===== config.mk =====
export PLATFORM = asap7
export DESIGN_NAME = bus_ctrl
export DESIGN_NICKNAME = d
export VERILOG_FILES = /design/src/rtl/bus_ctrl.sv
export SDC_FILE = /design/constraint.sdc
export NUM_CORES = 1
export LEC_CHECK = 0
export BUFFER_PORTS_ARGS = -buffer_cell BUFx2_ASAP7_75t_R
export CAP_MARGIN = 20
export CELL_PAD_IN_SITES_DETAIL_PLACEMENT = 1
export CELL_PAD_IN_SITES_GLOBAL_PLACEMENT = 1
export CORE_ASPECT_RATIO = 1.2
export CORE_UTILIZATION = 39
export CORNER = TC
export DETAILED_ROUTE_END_ITERATION = 12
export MAX_ROUTING_LAYER = M5
export PLACE_DENSITY_LB_ADDON = 0.12
export SLEW_MARGIN = 5
export SYNTH_ARGS = -nofsm -noshare
export SYNTH_HDL_FRONTEND = slang
export SYNTH_SLANG_ARGS = --single-unit

===== constraint.sdc =====
# times in ps, capacitances in fF
create_clock -name clk -period 280 [get_ports clk]
set_input_delay 42 -clock clk [delete_from_list [all_inputs] [get_ports clk]]
set_output_delay 42 -clock clk [all_outputs]
set_load 0.5 [all_outputs]

===== src/rtl/bus_ctrl.sv =====
// Pin-side bus controller: latches one CPU request, runs SETUP/ACCESS/DONE with wait states.
// Optional macro BUS_EXT_READY_EN: ACCESS also waits on bus_rdy, with a TIMEOUT error exit.
module bus_ctrl #(
    parameter int unsigned ADDR_W   = 12,
    parameter int unsigned DATA_W   = 4,
    parameter int unsigned WAIT_CYC = 1,
    parameter int unsigned TIMEOUT  = 15
) (
    input  logic              clk,
    input  logic              rst,
    input  logic              cpu_req,
    input  logic              cpu_we,
    input  logic [ADDR_W-1:0] cpu_addr,
    input  logic [DATA_W-1:0] cpu_wdata,
    output logic              cpu_ack,
    output logic [DATA_W-1:0] cpu_rdata,
    output logic              cpu_err,
    output logic              busy,
    output logic [ADDR_W-1:0] bus_addr,
    output logic [DATA_W-1:0] bus_data_out,
    input  logic [DATA_W-1:0] bus_data_in,
    output logic              bus_rw,
    input  logic              bus_rdy
);

    typedef enum logic [1:0] {StIdle, StSetup, StAccess, StDone} state_e;

    localparam logic [7:0] WaitCyc = 8'(WAIT_CYC);

    state_e            state_q, state_d;
    logic              we_q;
    logic              rw_q;
    logic              err_q;
    logic [7:0]        wait_cnt_q;
    logic [ADDR_W-1:0] addr_q;
    logic [DATA_W-1:0] wdata_q;
    logic [DATA_W-1:0] rdata_q;
    logic              access_done;
    logic              access_err;

`ifdef BUS_EXT_READY_EN
    localparam logic [7:0] TimeoutCnt = 8'(TIMEOUT);

    // Ready wins over timeout when both land on the same cycle.
    always_comb begin
        access_done = 1'b0;
        access_err  = 1'b0;
        if (state_q == StAccess) begin
            if ((wait_cnt_q >= WaitCyc) && bus_rdy) begin
                access_done = 1'b1;
            end else if (wait_cnt_q == TimeoutCnt) begin
                access_done = 1'b1;
                access_err  = 1'b1;
            end
        end
    end
`else
    logic       unused_rdy;
    logic [7:0] unused_timeout;
    assign unused_rdy     = bus_rdy;
    assign unused_timeout = 8'(TIMEOUT);

    always_comb begin
        access_done = (state_q == StAccess) && (wait_cnt_q == WaitCyc);
        access_err  = 1'b0;
    end
`endif

    always_ff @(posedge clk) begin
        if (rst) begin
            state_q <= StIdle;
        end else begin
            state_q <= state_d;
        end
    end

    always_comb begin
        state_d = state_q;
        unique case (state_q)
            StIdle:   if (cpu_req) state_d = StSetup;
            StSetup:  state_d = StAccess;
            StAccess: if (access_done) state_d = StDone;
            StDone:   state_d = StIdle;
            default:  state_d = StIdle;
        endcase
    end

    always_ff @(posedge clk) begin
        if (rst) begin
            we_q       <= 1'b0;
            rw_q       <= 1'b0;
            err_q      <= 1'b0;
            wait_cnt_q <= 8'd0;
            addr_q     <= '0;
            wdata_q    <= '0;
            rdata_q    <= '0;
        end else begin
            if ((state_q == StIdle) && cpu_req) begin
                we_q    <= cpu_we;
                addr_q  <= cpu_addr;
                wdata_q <= cpu_we ? cpu_wdata : '0;
            end
            if (state_q == StSetup) begin
                wait_cnt_q <= 8'd0;
            end else if (state_q == StAccess) begin
                wait_cnt_q <= wait_cnt_q + 8'd1;
            end
            if (access_done) begin
                err_q <= access_err;
                if (!we_q) begin
                    rdata_q <= access_err ? '0 : bus_data_in;
                end
            end
            // Registered so the pin output-enable never glitches on state decode.
            rw_q <= (state_d == StAccess) && we_q;
        end
    end

    always_comb begin
        cpu_ack      = (state_q == StDone);
        cpu_err      = (state_q == StDone) && err_q;
        busy         = (state_q != StIdle);
        cpu_rdata    = rdata_q;
        bus_addr     = addr_q;
        bus_data_out = wdata_q;
        bus_rw       = rw_q;
    end

endmodule


**Word level (Yosys, flattened, before mapping)**

Index checks and enable logic that the tools add are counted.

- Flip-flop bits (word level): 32
- Bits in latches: 0
- Memory bits (writable): 0
- ROM bits: 0
- Bits of input ports: 25
- Output and inout port bits: 24
- Word-level logic and storage cells: 25
- Memories: 0

- Add/subtract/negate cells: 1
- $mul: 0
- Divide/modulo/power cells: 0
- Order comparisons: 0
- Equal/unequal tests: 5
- Shift-type cells: 0
- Muxes and demuxes: 4
- Bitwise logic cells: 1
- Reductions and logical operators: 7

Operators by type and width:

| kind | number |
|---|---|
| $add A8 B1 Y8 const B | 1 |
| $eq A8 B1 Y1 const B | 1 |
| $pmux W2 S4 | 1 |
| $eq A2 B2 Y1 const B | 3 |
| $mux W2 | 2 |
| $mux W4 | 1 |
| $logic_and A1 B1 Y1 | 3 |
| $eq A2 B1 Y1 const B | 1 |
| $logic_not A2 Y1 | 1 |
| $reduce_and A2 Y1 | 1 |
| $reduce_bool A2 Y1 | 1 |
| $reduce_or A2 Y1 | 1 |
| $not A1 Y1 | 1 |

**Longest topological paths before layout**

Gate-level depths: netlist (run 1).

- Depth after elaboration: 6
- Gate-level depth with buffers: 6
- Gate-level depth less buffers: 4

**Worst setup path before layout (run 1)**

Ideal clock, no wire load.

- Kind: reg2reg
- Start point: register wait_cnt_q[2]
- End point: register wait_cnt_q[4]
- Setup time: 17.2 ps
- Data arrival time: 206.5 ps
- Required time: 262.8 ps
- Setup slack: 56.2 ps
- Cell stages (with the launch flop): 6
- Buffers on the path: 1
- Clock period less this slack: 223.8 ps
- Cell sequence: DFFHQNx1 -> OR3x1 -> OR4x1 -> BUFx6f -> XOR2x2 -> AND2x2

- Word-level cells in the longest chain between the ends: 1

RTL lines:

| item | RTL line | source |
|---|---|---|
| start, declared | 34 | `logic [7:0] wait_cnt_q;` |
| start signal, assigned | 106 | `wait_cnt_q <= wait_cnt_q + 8'd1;` |
| $add A8 B1 Y8 | 106 |  |

No other way between the ends.
A chain may end at the register's enable or synchronous reset.

**Final worst setup path (run 1)**

- Start point: register state_q[1]
- End point: output busy

- Word-level cells in the longest chain between the ends: 1

RTL lines:

| item | RTL line | source |
|---|---|---|
| start, declared | 30 | `state_e state_q, state_d;` |
| start signal, assigned | 71 | `state_q <= StIdle;` |
| start signal, assigned | 73 | `state_q <= state_d;` |
| $reduce_bool A2 Y1 | 122 | `busy = (state_q != StIdle);` |
| end, declared | 18 | `output logic busy,` |

No other way between the ends.

==> impl_metrics.env, run 1 <==
export IMPL_fin_area_um2=25.85
export IMPL_synth_nets=182
export IMPL_crit_chain="NAND2x1, BUFx3, BUFx2"
export IMPL_fmax_mhz=3793
export IMPL_clockBufferDepth=2
export IMPL_drtIter0Drc=17
export IMPL_clk_latency_ps=51
export IMPL_drc=0
export IMPL_synth_seq_cells=32
export IMPL_period_share=0.9415
export IMPL_dp_hpwl_um=325.7
export IMPL_async_flop_share=0
export IMPL_die_h_um=9.902
export IMPL_synth_top_cell_area_share=0.4598
export IMPL_grt_pass1_wl_um=706
export IMPL_overflow=0
export IMPL_io_buffers=46
export IMPL_slew_violations=0
export IMPL_slowest_stage="DFFHQNx2"
export IMPL_cts_sinks=32
export IMPL_ir_worst_vdd_uv=2033
export IMPL_min_period_ps=263.6
export IMPL_hold_path_class="input pin to flop"
export IMPL_grt_max_degree=23
export IMPL_hold_path_startpoint="rst"
export IMPL_max_stage_delay_ps=85
export IMPL_rsz0062_at_grt="no"
export IMPL_syn_area_per_cell_um2=0.1293
export IMPL_die_width_um=8.585
export IMPL_h_tree_depth=2
export IMPL_r2r_end="wait_cnt_q[4]$_SDFFE_PP0P_"
export IMPL_hold_viol=0
export IMPL_cts_buffers=5
export IMPL_syn_to_final_growth_pct=27.37
export IMPL_max_cap_viol_count=0
export IMPL_path_buf_inv=2
export IMPL_start_util=0.4109
export IMPL_grt_pass1_vias=1562
export IMPL_wire_per_inst_um=1.583
export IMPL_rrSetupSlack_ps=37
export IMPL_required_ps=238
export IMPL_startpoint_type="flop"
export IMPL_root_buffer="BUFx2"
export IMPL_cts_tree="built"
export IMPL_syn_inst=157
export IMPL_synth_flop_cell="DFFHQNx1"
export IMPL_synth_cell_types=26
export IMPL_fin_skew_ps=4.678
export IMPL_placed_area_um2=24.77
export IMPL_synth_seq_area_share=0.4598
export IMPL_viasPerCell=5.769
export IMPL_synth_top_cell_by_area="DFFHQNx1"
export IMPL_grt_usage=0.08429
export IMPL_routed_wirelength_um=418
export IMPL_postRouteAntennaNets=0
export IMPL_worstPathArrival_ps=222
export IMPL_netlist_area_um2=20.30
export IMPL_rows=28
export IMPL_yosysWarnings=1
export IMPL_drive_gt1_frac=0.4760
export IMPL_dieArea_um2=85.01
export IMPL_cp_max_fo=14
export IMPL_core_um2=49.40
export IMPL_ys_top_cells_by_area="DFFHQNx1 46%, OA211x2 10%, OR3x1 7.3%, INVx1 5.8%, AND3x1 4.3%"
export IMPL_path_clk_slew_ps=30
export IMPL_dr_pass1_iters=2
export IMPL_hold_end="state_q[0]$_SDFF_PP0_"
export IMPL_p_leak_nw=23.50
export IMPL_relSlewSlack=0.7091
export IMPL_tns_ps=0
export IMPL_path_class="flop to output pin"
export IMPL_status="finished, final reports clean"
export IMPL_crit_family="flip-flops"
export IMPL_n_antenna_cell=0
export IMPL_worst_pin_slew_ps=93.09
export IMPL_via_count=1523
export IMPL_fin_util=0.5233
export IMPL_worstSetupPathDepth=3
export IMPL_yosys_cell_count_top_type="DFFHQNx1"
export IMPL_setup_viol=0
export IMPL_num_nets_final=232
export IMPL_worst_r2r_cell_count=4
export IMPL_worstReg2RegStart="wait_cnt_q[2]$_SDFFE_PP0P_"
export IMPL_boundaryPins=49
export IMPL_endpoint_kind="output pin"
export IMPL_holdPathStages=3
export IMPL_p_per_area_nw_per_um2=11830
export IMPL_place_congestion=0.5281
export IMPL_synth_commonest_cells="32 x DFFHQNx1, 27 x INVx1, 18 x OA211x2, 17 x OR3x1, 10 x AND3x1"
sequential cells by signal, summed over array words and instances (netlist names):
name / cells
bus_data_out: 4
cpu_rdata: 4
bus_addr: 12
we_q: 1
wait_cnt_q: 8
bus_rw: 1
state_q: 2
cells in the final DEF, fill, tap and decap left out, drive strengths merged:
cell type	n
AO21	10
OR3	17
AND3	11
AND4	2
AOI21	2
XOR2	4
DFFHQN	32
AND2	8
BUF	60
NOR2	4
OR4	2
OA21	2
OAI21	3
INV	28
TIELO	1
NAND2	2
NAND3	1
OR2	1
OA211	18
worst max-delay path by stage:
stage	startpoint	to
after floorplan	wait_cnt_q[2]$_SDFFE_PP0P_	wait_cnt_q[4]$_SDFFE_PP0P_
after global placement	wait_cnt_q[2]$_SDFFE_PP0P_	wait_cnt_q[4]$_SDFFE_PP0P_
after detailed placement	wait_cnt_q[2]$_SDFFE_PP0P_	wait_cnt_q[4]$_SDFFE_PP0P_
after CTS	state_q[1]$_SDFF_PP0_	busy
after global routing	state_q[1]$_SDFF_PP0_	busy
final	state_q[1]$_SDFF_PP0_	busy
cell type report:
type / instances / area (µm²)
clock buffer: 8 / 0.8894
fill: 369 / 23.55
inverter: 28 / 1.283
multi-input combinational: 87 / 8.777
sequential: 32 / 9.360
tap: 56 / 1.633
tie: 1 / 0.04374
timing repair buffer: 52 / 3.864
tightest hold or removal path, stage by stage:
cell and delay, ps:
BUFx2 13, BUFx2 20, AOI21x1 9
cell families (layout without fill, tap and decap cells):
family / after synthesis / count (layout) / share of synthesized area
other: 1 / 1 / 0.002155
AOI/OAI and AO/OA: 35 / 35 / 0.1861
xor gates and xnor gates: 4 / 4 / 0.03161
DFF: 32 / 32 / 0.4598
and+or+nand+nor: 48 / 48 / 0.2148
buffers and inverters: 37 / 88 / 0.1056
what timing repair did:
item,CTS,global route
hold buffers,1,0
setup endpoints to repair,1,1
endpoints found under the hold margin,1,0
gates resized for setup,1,1
pin swaps,0,0
cloned,0,0
setup buffers,1,0
metrics by stage:
step | worst slack, ps | hold WS [ps] | instances | total power, W
2_1_floorplan | 56.22 | 36.71 | 157 | 0.0001937
3_3_place_gp | 41.93 | 55.95 | 254 | 0.0002097
3_5_place_dp | 38.16 | 56.65 | 254 | 0.0002107
4_1_cts | 7.565 | 13.42 | 264 | 0.0003077
5_1_grt | 6.263 | 12.73 | 264 | 0.0003152
6_report | 16.37 | 14.27 | 264 | 0.0003058
layer usage:
| layer | vias up | wire [µm] | track usage |
|---|---|---|---|
| M1 | 621 | - | - |
| M2 | 791 | 160 | 0.1220 |
| M3 | 78 | 205 | 0.1375 |
| M4 | 33 | 23 | 0.02369 |
| M5 | 0 | 29 | 0.03172 |
| M6 | 0 | 0 | - |
| M7 | - | 0 | - |
power breakdown:
part           internal [W]  leakage, nW  switching (W)
registers          0.000147         7.23     0.00000466
logic             0.0000301         15.2      0.0000242
clock network     0.0000544         1.09      0.0000459
total              0.000231         23.5      0.0000747
Power figures use the tool's default switching activity.
==> inputs of run 2 (changes only) <==
--- a/config.mk
+++ b/config.mk
@@ -15,6 +15,7 @@
 export DETAILED_ROUTE_END_ITERATION = 12
 export MAX_ROUTING_LAYER = M5
 export PLACE_DENSITY_LB_ADDON = 0.12
+export RECOVER_POWER = 100
 export SLEW_MARGIN = 5
 export SYNTH_ARGS = -nofsm -noshare
 export SYNTH_HDL_FRONTEND = slang
==> impl_metrics.env, run 2 (synthesis results as in run 1) <==
export IMPL_cp_max_fo=14
export IMPL_dr_pass1_iters=2
export IMPL_root_buffer="BUFx2"
export IMPL_overflow=0
export IMPL_largest_reg_flops=12
export IMPL_grt_pass1_vias=1562
export IMPL_core_um2=49.40
export IMPL_setup_viol=0
export IMPL_tns_ps=0
export IMPL_rrSetupSlack_ps=37
export IMPL_min_period_ps=263.7
export IMPL_hold_viol=0
export IMPL_multiInputGateArea_um2=8.777
export IMPL_cts_tree="built"
export IMPL_seq_area_um2=9.360
export IMPL_layout_commonest_cell="BUFx2"
export IMPL_grt_pass1_wl_um=706
export IMPL_fin_skew_ps=4.678
export IMPL_routed_wirelength_um=419
export IMPL_io_buffers=46
export IMPL_clockBufferDepth=2
export IMPL_grt_usage=0.08429
export IMPL_syn_to_final_growth_pct=27.23
export IMPL_r2r_end="wait_cnt_q[4]$_SDFFE_PP0P_"
export IMPL_power_frac_clock=0.328
export IMPL_via_count=1519
export IMPL_slew_violations=0
export IMPL_holdPathStages=3
export IMPL_boundaryPins=49
export IMPL_cts_sinks=32
export IMPL_fmax_mhz=3793
export IMPL_h_tree_depth=2
export IMPL_hold_path_startpoint="rst"
export IMPL_dp_hpwl_um=325.7
export IMPL_fin_util=0.5227
export IMPL_clk_latency_ps=51
export IMPL_place_congestion=0.5281
export IMPL_p_switching_w=0.00007470
export IMPL_instances_no_fill=264
export IMPL_status="finished, final reports clean"
export IMPL_relSlewSlack=0.7085
export IMPL_p_per_area_nw_per_um2=11830
export IMPL_viasPerCell=5.754
export IMPL_rsz0062_at_grt="no"
export IMPL_hold_path_class="input pin to flop"
export IMPL_ir_worst_vdd_uv=2033
export IMPL_drive_gt1_frac=0.4760
export IMPL_n_antenna_cell=0
export IMPL_endpoint_kind="output pin"
export IMPL_dieArea_um2=85.01
export IMPL_cts_buffers=5
export IMPL_worst_r2r_cell_count=4
export IMPL_switching_share=0.2446
export IMPL_worst_pin_slew_ps=93.28
export IMPL_fillers=371
export IMPL_path_clk_slew_ps=30
export IMPL_wire_per_inst_um=1.587
export IMPL_path_class="flop to output pin"
export IMPL_dp_cells=254
export IMPL_rows=28
export IMPL_drc=0
export IMPL_postRouteAntennaNets=0
export IMPL_die_h_um=9.902
export IMPL_max_cap_viol_count=0
export IMPL_period_share=0.9416
export IMPL_p_seq_frac=0.495
export IMPL_grt_max_degree=23
export IMPL_worstPathArrival_ps=222
export IMPL_final_cell_mix="54 x BUFx2, 30 x DFFHQNx1, 27 x INVx1, 18 x OA211x2, 17 x OR3x1"
export IMPL_drtIter0Drc=17
export IMPL_p_leak_nw=23.41
export IMPL_start_util=0.4109
export IMPL_num_nets_final=232
export IMPL_intPower_w=0.0002307
export IMPL_worstReg2RegStart="wait_cnt_q[2]$_SDFFE_PP0P_"
export IMPL_hold_end="state_q[0]$_SDFF_PP0_"
export IMPL_die_width_um=8.585
export IMPL_startpoint_type="flop"
export IMPL_required_ps=238
export IMPL_combPwrFrac=0.177
==> run 2: cell count changes in the layout (fill, tap and decap cells not counted) <==
cell   before  now
BUFx2      52   54
BUFx3       5    3
==> run 2: worst max-delay path by stage <==
stage                               start                         end  slack, ps  cells past startpoint
2_1_floorplan  wait_cnt_q[2]$_SDFFE_PP0P_  wait_cnt_q[4]$_SDFFE_PP0P_         56                      5
3_3_place_gp   wait_cnt_q[2]$_SDFFE_PP0P_  wait_cnt_q[4]$_SDFFE_PP0P_         42                      4
3_5_place_dp   wait_cnt_q[2]$_SDFFE_PP0P_  wait_cnt_q[4]$_SDFFE_PP0P_         38                      4
4_1_cts             state_q[1]$_SDFF_PP0_                        busy          8                      3
5_1_grt             state_q[1]$_SDFF_PP0_                        busy          6                      3
6_report            state_q[1]$_SDFF_PP0_                        busy         16                      3
==> run 2: cell type report <==
| type | instances | area share |
|---|---|---|
| clock buffers | 8 | 0.03444 |
| inverters | 28 | 0.04969 |
| multi-input cells | 87 | 0.3399 |
| flip-flops and latches | 32 | 0.3625 |
| well taps | 56 | 0.06324 |
| tie cells | 1 | 0.001694 |
| repair buffers | 52 | 0.1485 |
==> run 2: worst max-delay path, stage by stage, from the launching register on <==
cell and delay (ps):
DFFHQNx2 85, NAND2x1 27, BUFx3 33, BUFx2 24
==> run 2: layer usage <==
| metal | track usage | wire [µm] | up-vias |
|---|---|---|---|
| M4 | 0.02369 | 23 | 33 |
| M7 | - | 0 | - |
| M6 | - | 0 | 0 |
| M5 | 0.03172 | 29 | 0 |
| M2 | 0.1220 | 160 | 789 |
| M3 | 0.1375 | 206 | 76 |
| M1 | - | - | 621 |
==> run 2: metrics by stage <==
step | setup slack [ps] | power, W | area [µm²] | hold WS (ps)
floorplan | 56.22 | 0.0001937 | 20.30 | 36.71
global placement | 41.93 | 0.0002097 | 24.77 | 55.95
detailed placement | 38.16 | 0.0002107 | 24.77 | 56.65
CTS | 7.565 | 0.0003077 | 25.84 | 13.42
global route | 6.263 | 0.0003149 | 25.82 | 12.73
finish | 16.35 | 0.0003054 | 25.82 | 14.27
==> run 2: repair_timing <==
item	in CTS	in global routing
resized for setup	1	1
hold buffers	1	0
setup buffers	1	0
hold endpoints to repair	1	0
endpoints found under the setup margin	1	1
==> run 2: power groups by stage <==
stage	Clock (W)	Sequential, W	Combinational (W)
after floorplan	0	0.000155	0.0000385
after global placement	0	0.000157	0.0000523
after detailed placement	0	0.000158	0.0000532
after CTS	0.000102	0.000151	0.0000548
after global routing	0.000106	0.000152	0.0000571
final	0.000100	0.000151	0.0000539
==> inputs of run 3 (changes only) <==
--- a/config.mk
+++ b/config.mk
@@ -9,10 +9,10 @@
 export CAP_MARGIN = 20
 export CELL_PAD_IN_SITES_DETAIL_PLACEMENT = 1
 export CELL_PAD_IN_SITES_GLOBAL_PLACEMENT = 1
-export CORE_ASPECT_RATIO = 1.2
-export CORE_UTILIZATION = 39
+export CORE_UTILIZATION = 42
 export CORNER = TC
 export DETAILED_ROUTE_END_ITERATION = 12
+export HOLD_SLACK_MARGIN = 12.0
 export MAX_ROUTING_LAYER = M5
 export PLACE_DENSITY_LB_ADDON = 0.12
 export RECOVER_POWER = 100
==> constraint.sdc (replaced) <==
# times in ps, capacitances in fF
create_clock -name clk -period 310 [get_ports clk]
set_input_delay 46.5 -clock clk [delete_from_list [all_inputs] [get_ports clk]]
set_output_delay 46.5 -clock clk [all_outputs]
set_load 0.5 [all_outputs]
==> impl_metrics.env, run 3 (synthesis results as in run 1) <==
export IMPL_status="finished, final reports clean"
export IMPL_grt_usage=0.08886
export IMPL_wire_per_inst_um=1.613
export IMPL_fin_skew_ps=4.567
export IMPL_crit_family="flip-flops"
export IMPL_worst_pin_slew_ps=88.29
export IMPL_relSlewSlack=0.7241
export IMPL_grt_max_degree=23
export IMPL_start_util=0.4350
export IMPL_h_tree_depth=2
export IMPL_syn_to_final_growth_pct=24.28
export IMPL_period_share=0.9169
export IMPL_endpoint_kind="output pin"
export IMPL_p_leak_nw=22.64
export IMPL_min_period_ps=284.2
export IMPL_core_um2=46.66
export IMPL_startpoint_type="flop"
export IMPL_cts_sinks=32
export IMPL_cpMostUsedCell="BUFx2"
export IMPL_dieArea_um2=80.12
export IMPL_postRouteAntennaNets=0
export IMPL_grt_pass1_vias=1583
export IMPL_holdPathStages=3
export IMPL_r2r_end="wait_cnt_q[4]$_SDFFE_PP0P_"
export IMPL_drive_gt1_frac=0.4612
export IMPL_drc=0
export IMPL_boundaryPins=49
export IMPL_timing_hold_ws_ps=19.57
export IMPL_grt_pass1_wl_um=675
export IMPL_place_congestion=0.5507
export IMPL_path_buf_inv=2
export IMPL_rsz0062_at_grt="no"
export IMPL_largest_reg_flops=12
export IMPL_worst_r2r_cell_count=4
export IMPL_overflow=0
export IMPL_dp_cells=248
export IMPL_fillers=359
export IMPL_root_buffer="BUFx2"
export IMPL_io_buffers=46
export IMPL_rows=25
export IMPL_worstPathArrival_ps=238
export IMPL_n_antenna_cell=0
export IMPL_finalPower_w=0.0002532
export IMPL_setup_viol=0
export IMPL_clk_latency_ps=51
export IMPL_num_nets_final=231
export IMPL_via_count=1472
export IMPL_die_width_um=8.951
export IMPL_slew_violations=0
export IMPL_routed_wirelength_um=413
export IMPL_cts_tree="built"
export IMPL_cp_max_fo=14
export IMPL_layout_commonest_cell="BUFx2"
export IMPL_rrSetupSlack_ps=66
export IMPL_die_h_um=8.951
export IMPL_p_per_area_nw_per_um2=10040
export IMPL_slowest_stage="DFFHQNx1"
export IMPL_hold_path_startpoint="rst"
export IMPL_top_usage_layer="M3"
export IMPL_tns_ps=0
export IMPL_cts_buffers=5
export IMPL_hold_end="state_q[0]$_SDFF_PP0_"
export IMPL_hold_path_class="input pin to flop"
export IMPL_ir_worst_vdd_uv=2339
export IMPL_grt_use_m2=0.1312
export IMPL_path_class="flop to output pin"
export IMPL_use_m4=0.03620
export IMPL_instances_no_fill=256
export IMPL_required_ps=264
export IMPL_dr_pass1_iters=4
export IMPL_use_m3=0.1352
export IMPL_dp_hpwl_um=320
export IMPL_final_cell_mix="55 x BUFx2, 32 x DFFHQNx1, 27 x INVx1, 18 x OA211x2, 17 x OR3x1"
export IMPL_max_cap_viol_count=0
export IMPL_crit_start="state_q[1]$_SDFF_PP0_"
export IMPL_viasPerCell=5.750
export IMPL_max_stage_delay_ps=86
export IMPL_clockBufferDepth=2
export IMPL_drtIter0Drc=30
export IMPL_worstReg2RegStart="wait_cnt_q[2]$_SDFFE_PP0P_"
export IMPL_hold_viol=0
export IMPL_crit_chain="NAND2x1, BUFx2, BUFx2"
export IMPL_path_clk_slew_ps=30
export IMPL_fmax_mhz=3518
## run 3: cell types whose count changed in the layout (fill, tap and decap cells not counted)
cell	previous run	this run
BUFx2	54	55
BUFx10	2	0
BUFx4f	1	2
DFFHQNx1	30	32
BUFx3	3	1
DFFHQNx2	2	0
## run 3: cell type report
cell class	instances	area, µm²	area share
multi-input cells	87	8.777	0.3480
inverters	28	1.283	0.05087
well taps	50	1.458	0.05780
tie cells	1	0.04374	0.001734
flip-flops and latches	32	9.331	0.3699
repair buffers	51	3.732	0.1480
clock buffers	7	0.5978	0.02370
## run 3: worst max path at each step
stage | to | depth (start not counted)
after global placement | wait_cnt_q[4]$_SDFFE_PP0P_ | 4
after floorplan | wait_cnt_q[4]$_SDFFE_PP0P_ | 5
after detailed placement | wait_cnt_q[4]$_SDFFE_PP0P_ | 4
after global routing | busy | 3
final | busy | 3
after CTS | busy | 3
## run 3: worst register-to-register path, stage delays in order (launching register included)
cell and delay (ps):
DFFHQNx1 71, OR3x1 36, OR4x1 61, XOR2x2 45, AND2x2 19
## run 3: per-layer routing
layer,wire [µm],part of all wire,up-vias
M1,-,-,618
M2,155,0.38,757
M3,195,0.47,66
M4,35,0.085,31
M5,25,0.061,0
M6,0,0,0
M7,0,0,-
## run 3: stage by stage
stage	utilization	cell area (µm²)	setup slack, ps
final	0.5406	25.22	25.76
after global routing	0.5406	25.22	12.40
after CTS	0.5416	25.27	35.03
after detailed placement	0.5272	24.60	70.42
after global placement	0.5272	24.60	72.18
after floorplan	-	20.30	86.22
## run 3: timing repair
| action | CTS | global route |
|---|---|---|
| gates resized for setup | 0 | 0 |
| hold buffers | 1 | 0 |
| hold endpoints to repair | 2 | 0 |
| setup buffers | 0 | 0 |
## run 3: where the power goes
part           leakage (nW)  internal [W]  switching [W]
registers              7.13      0.000132     0.00000463
logic                  14.9     0.0000263      0.0000210
clock network         0.614     0.0000282      0.0000409
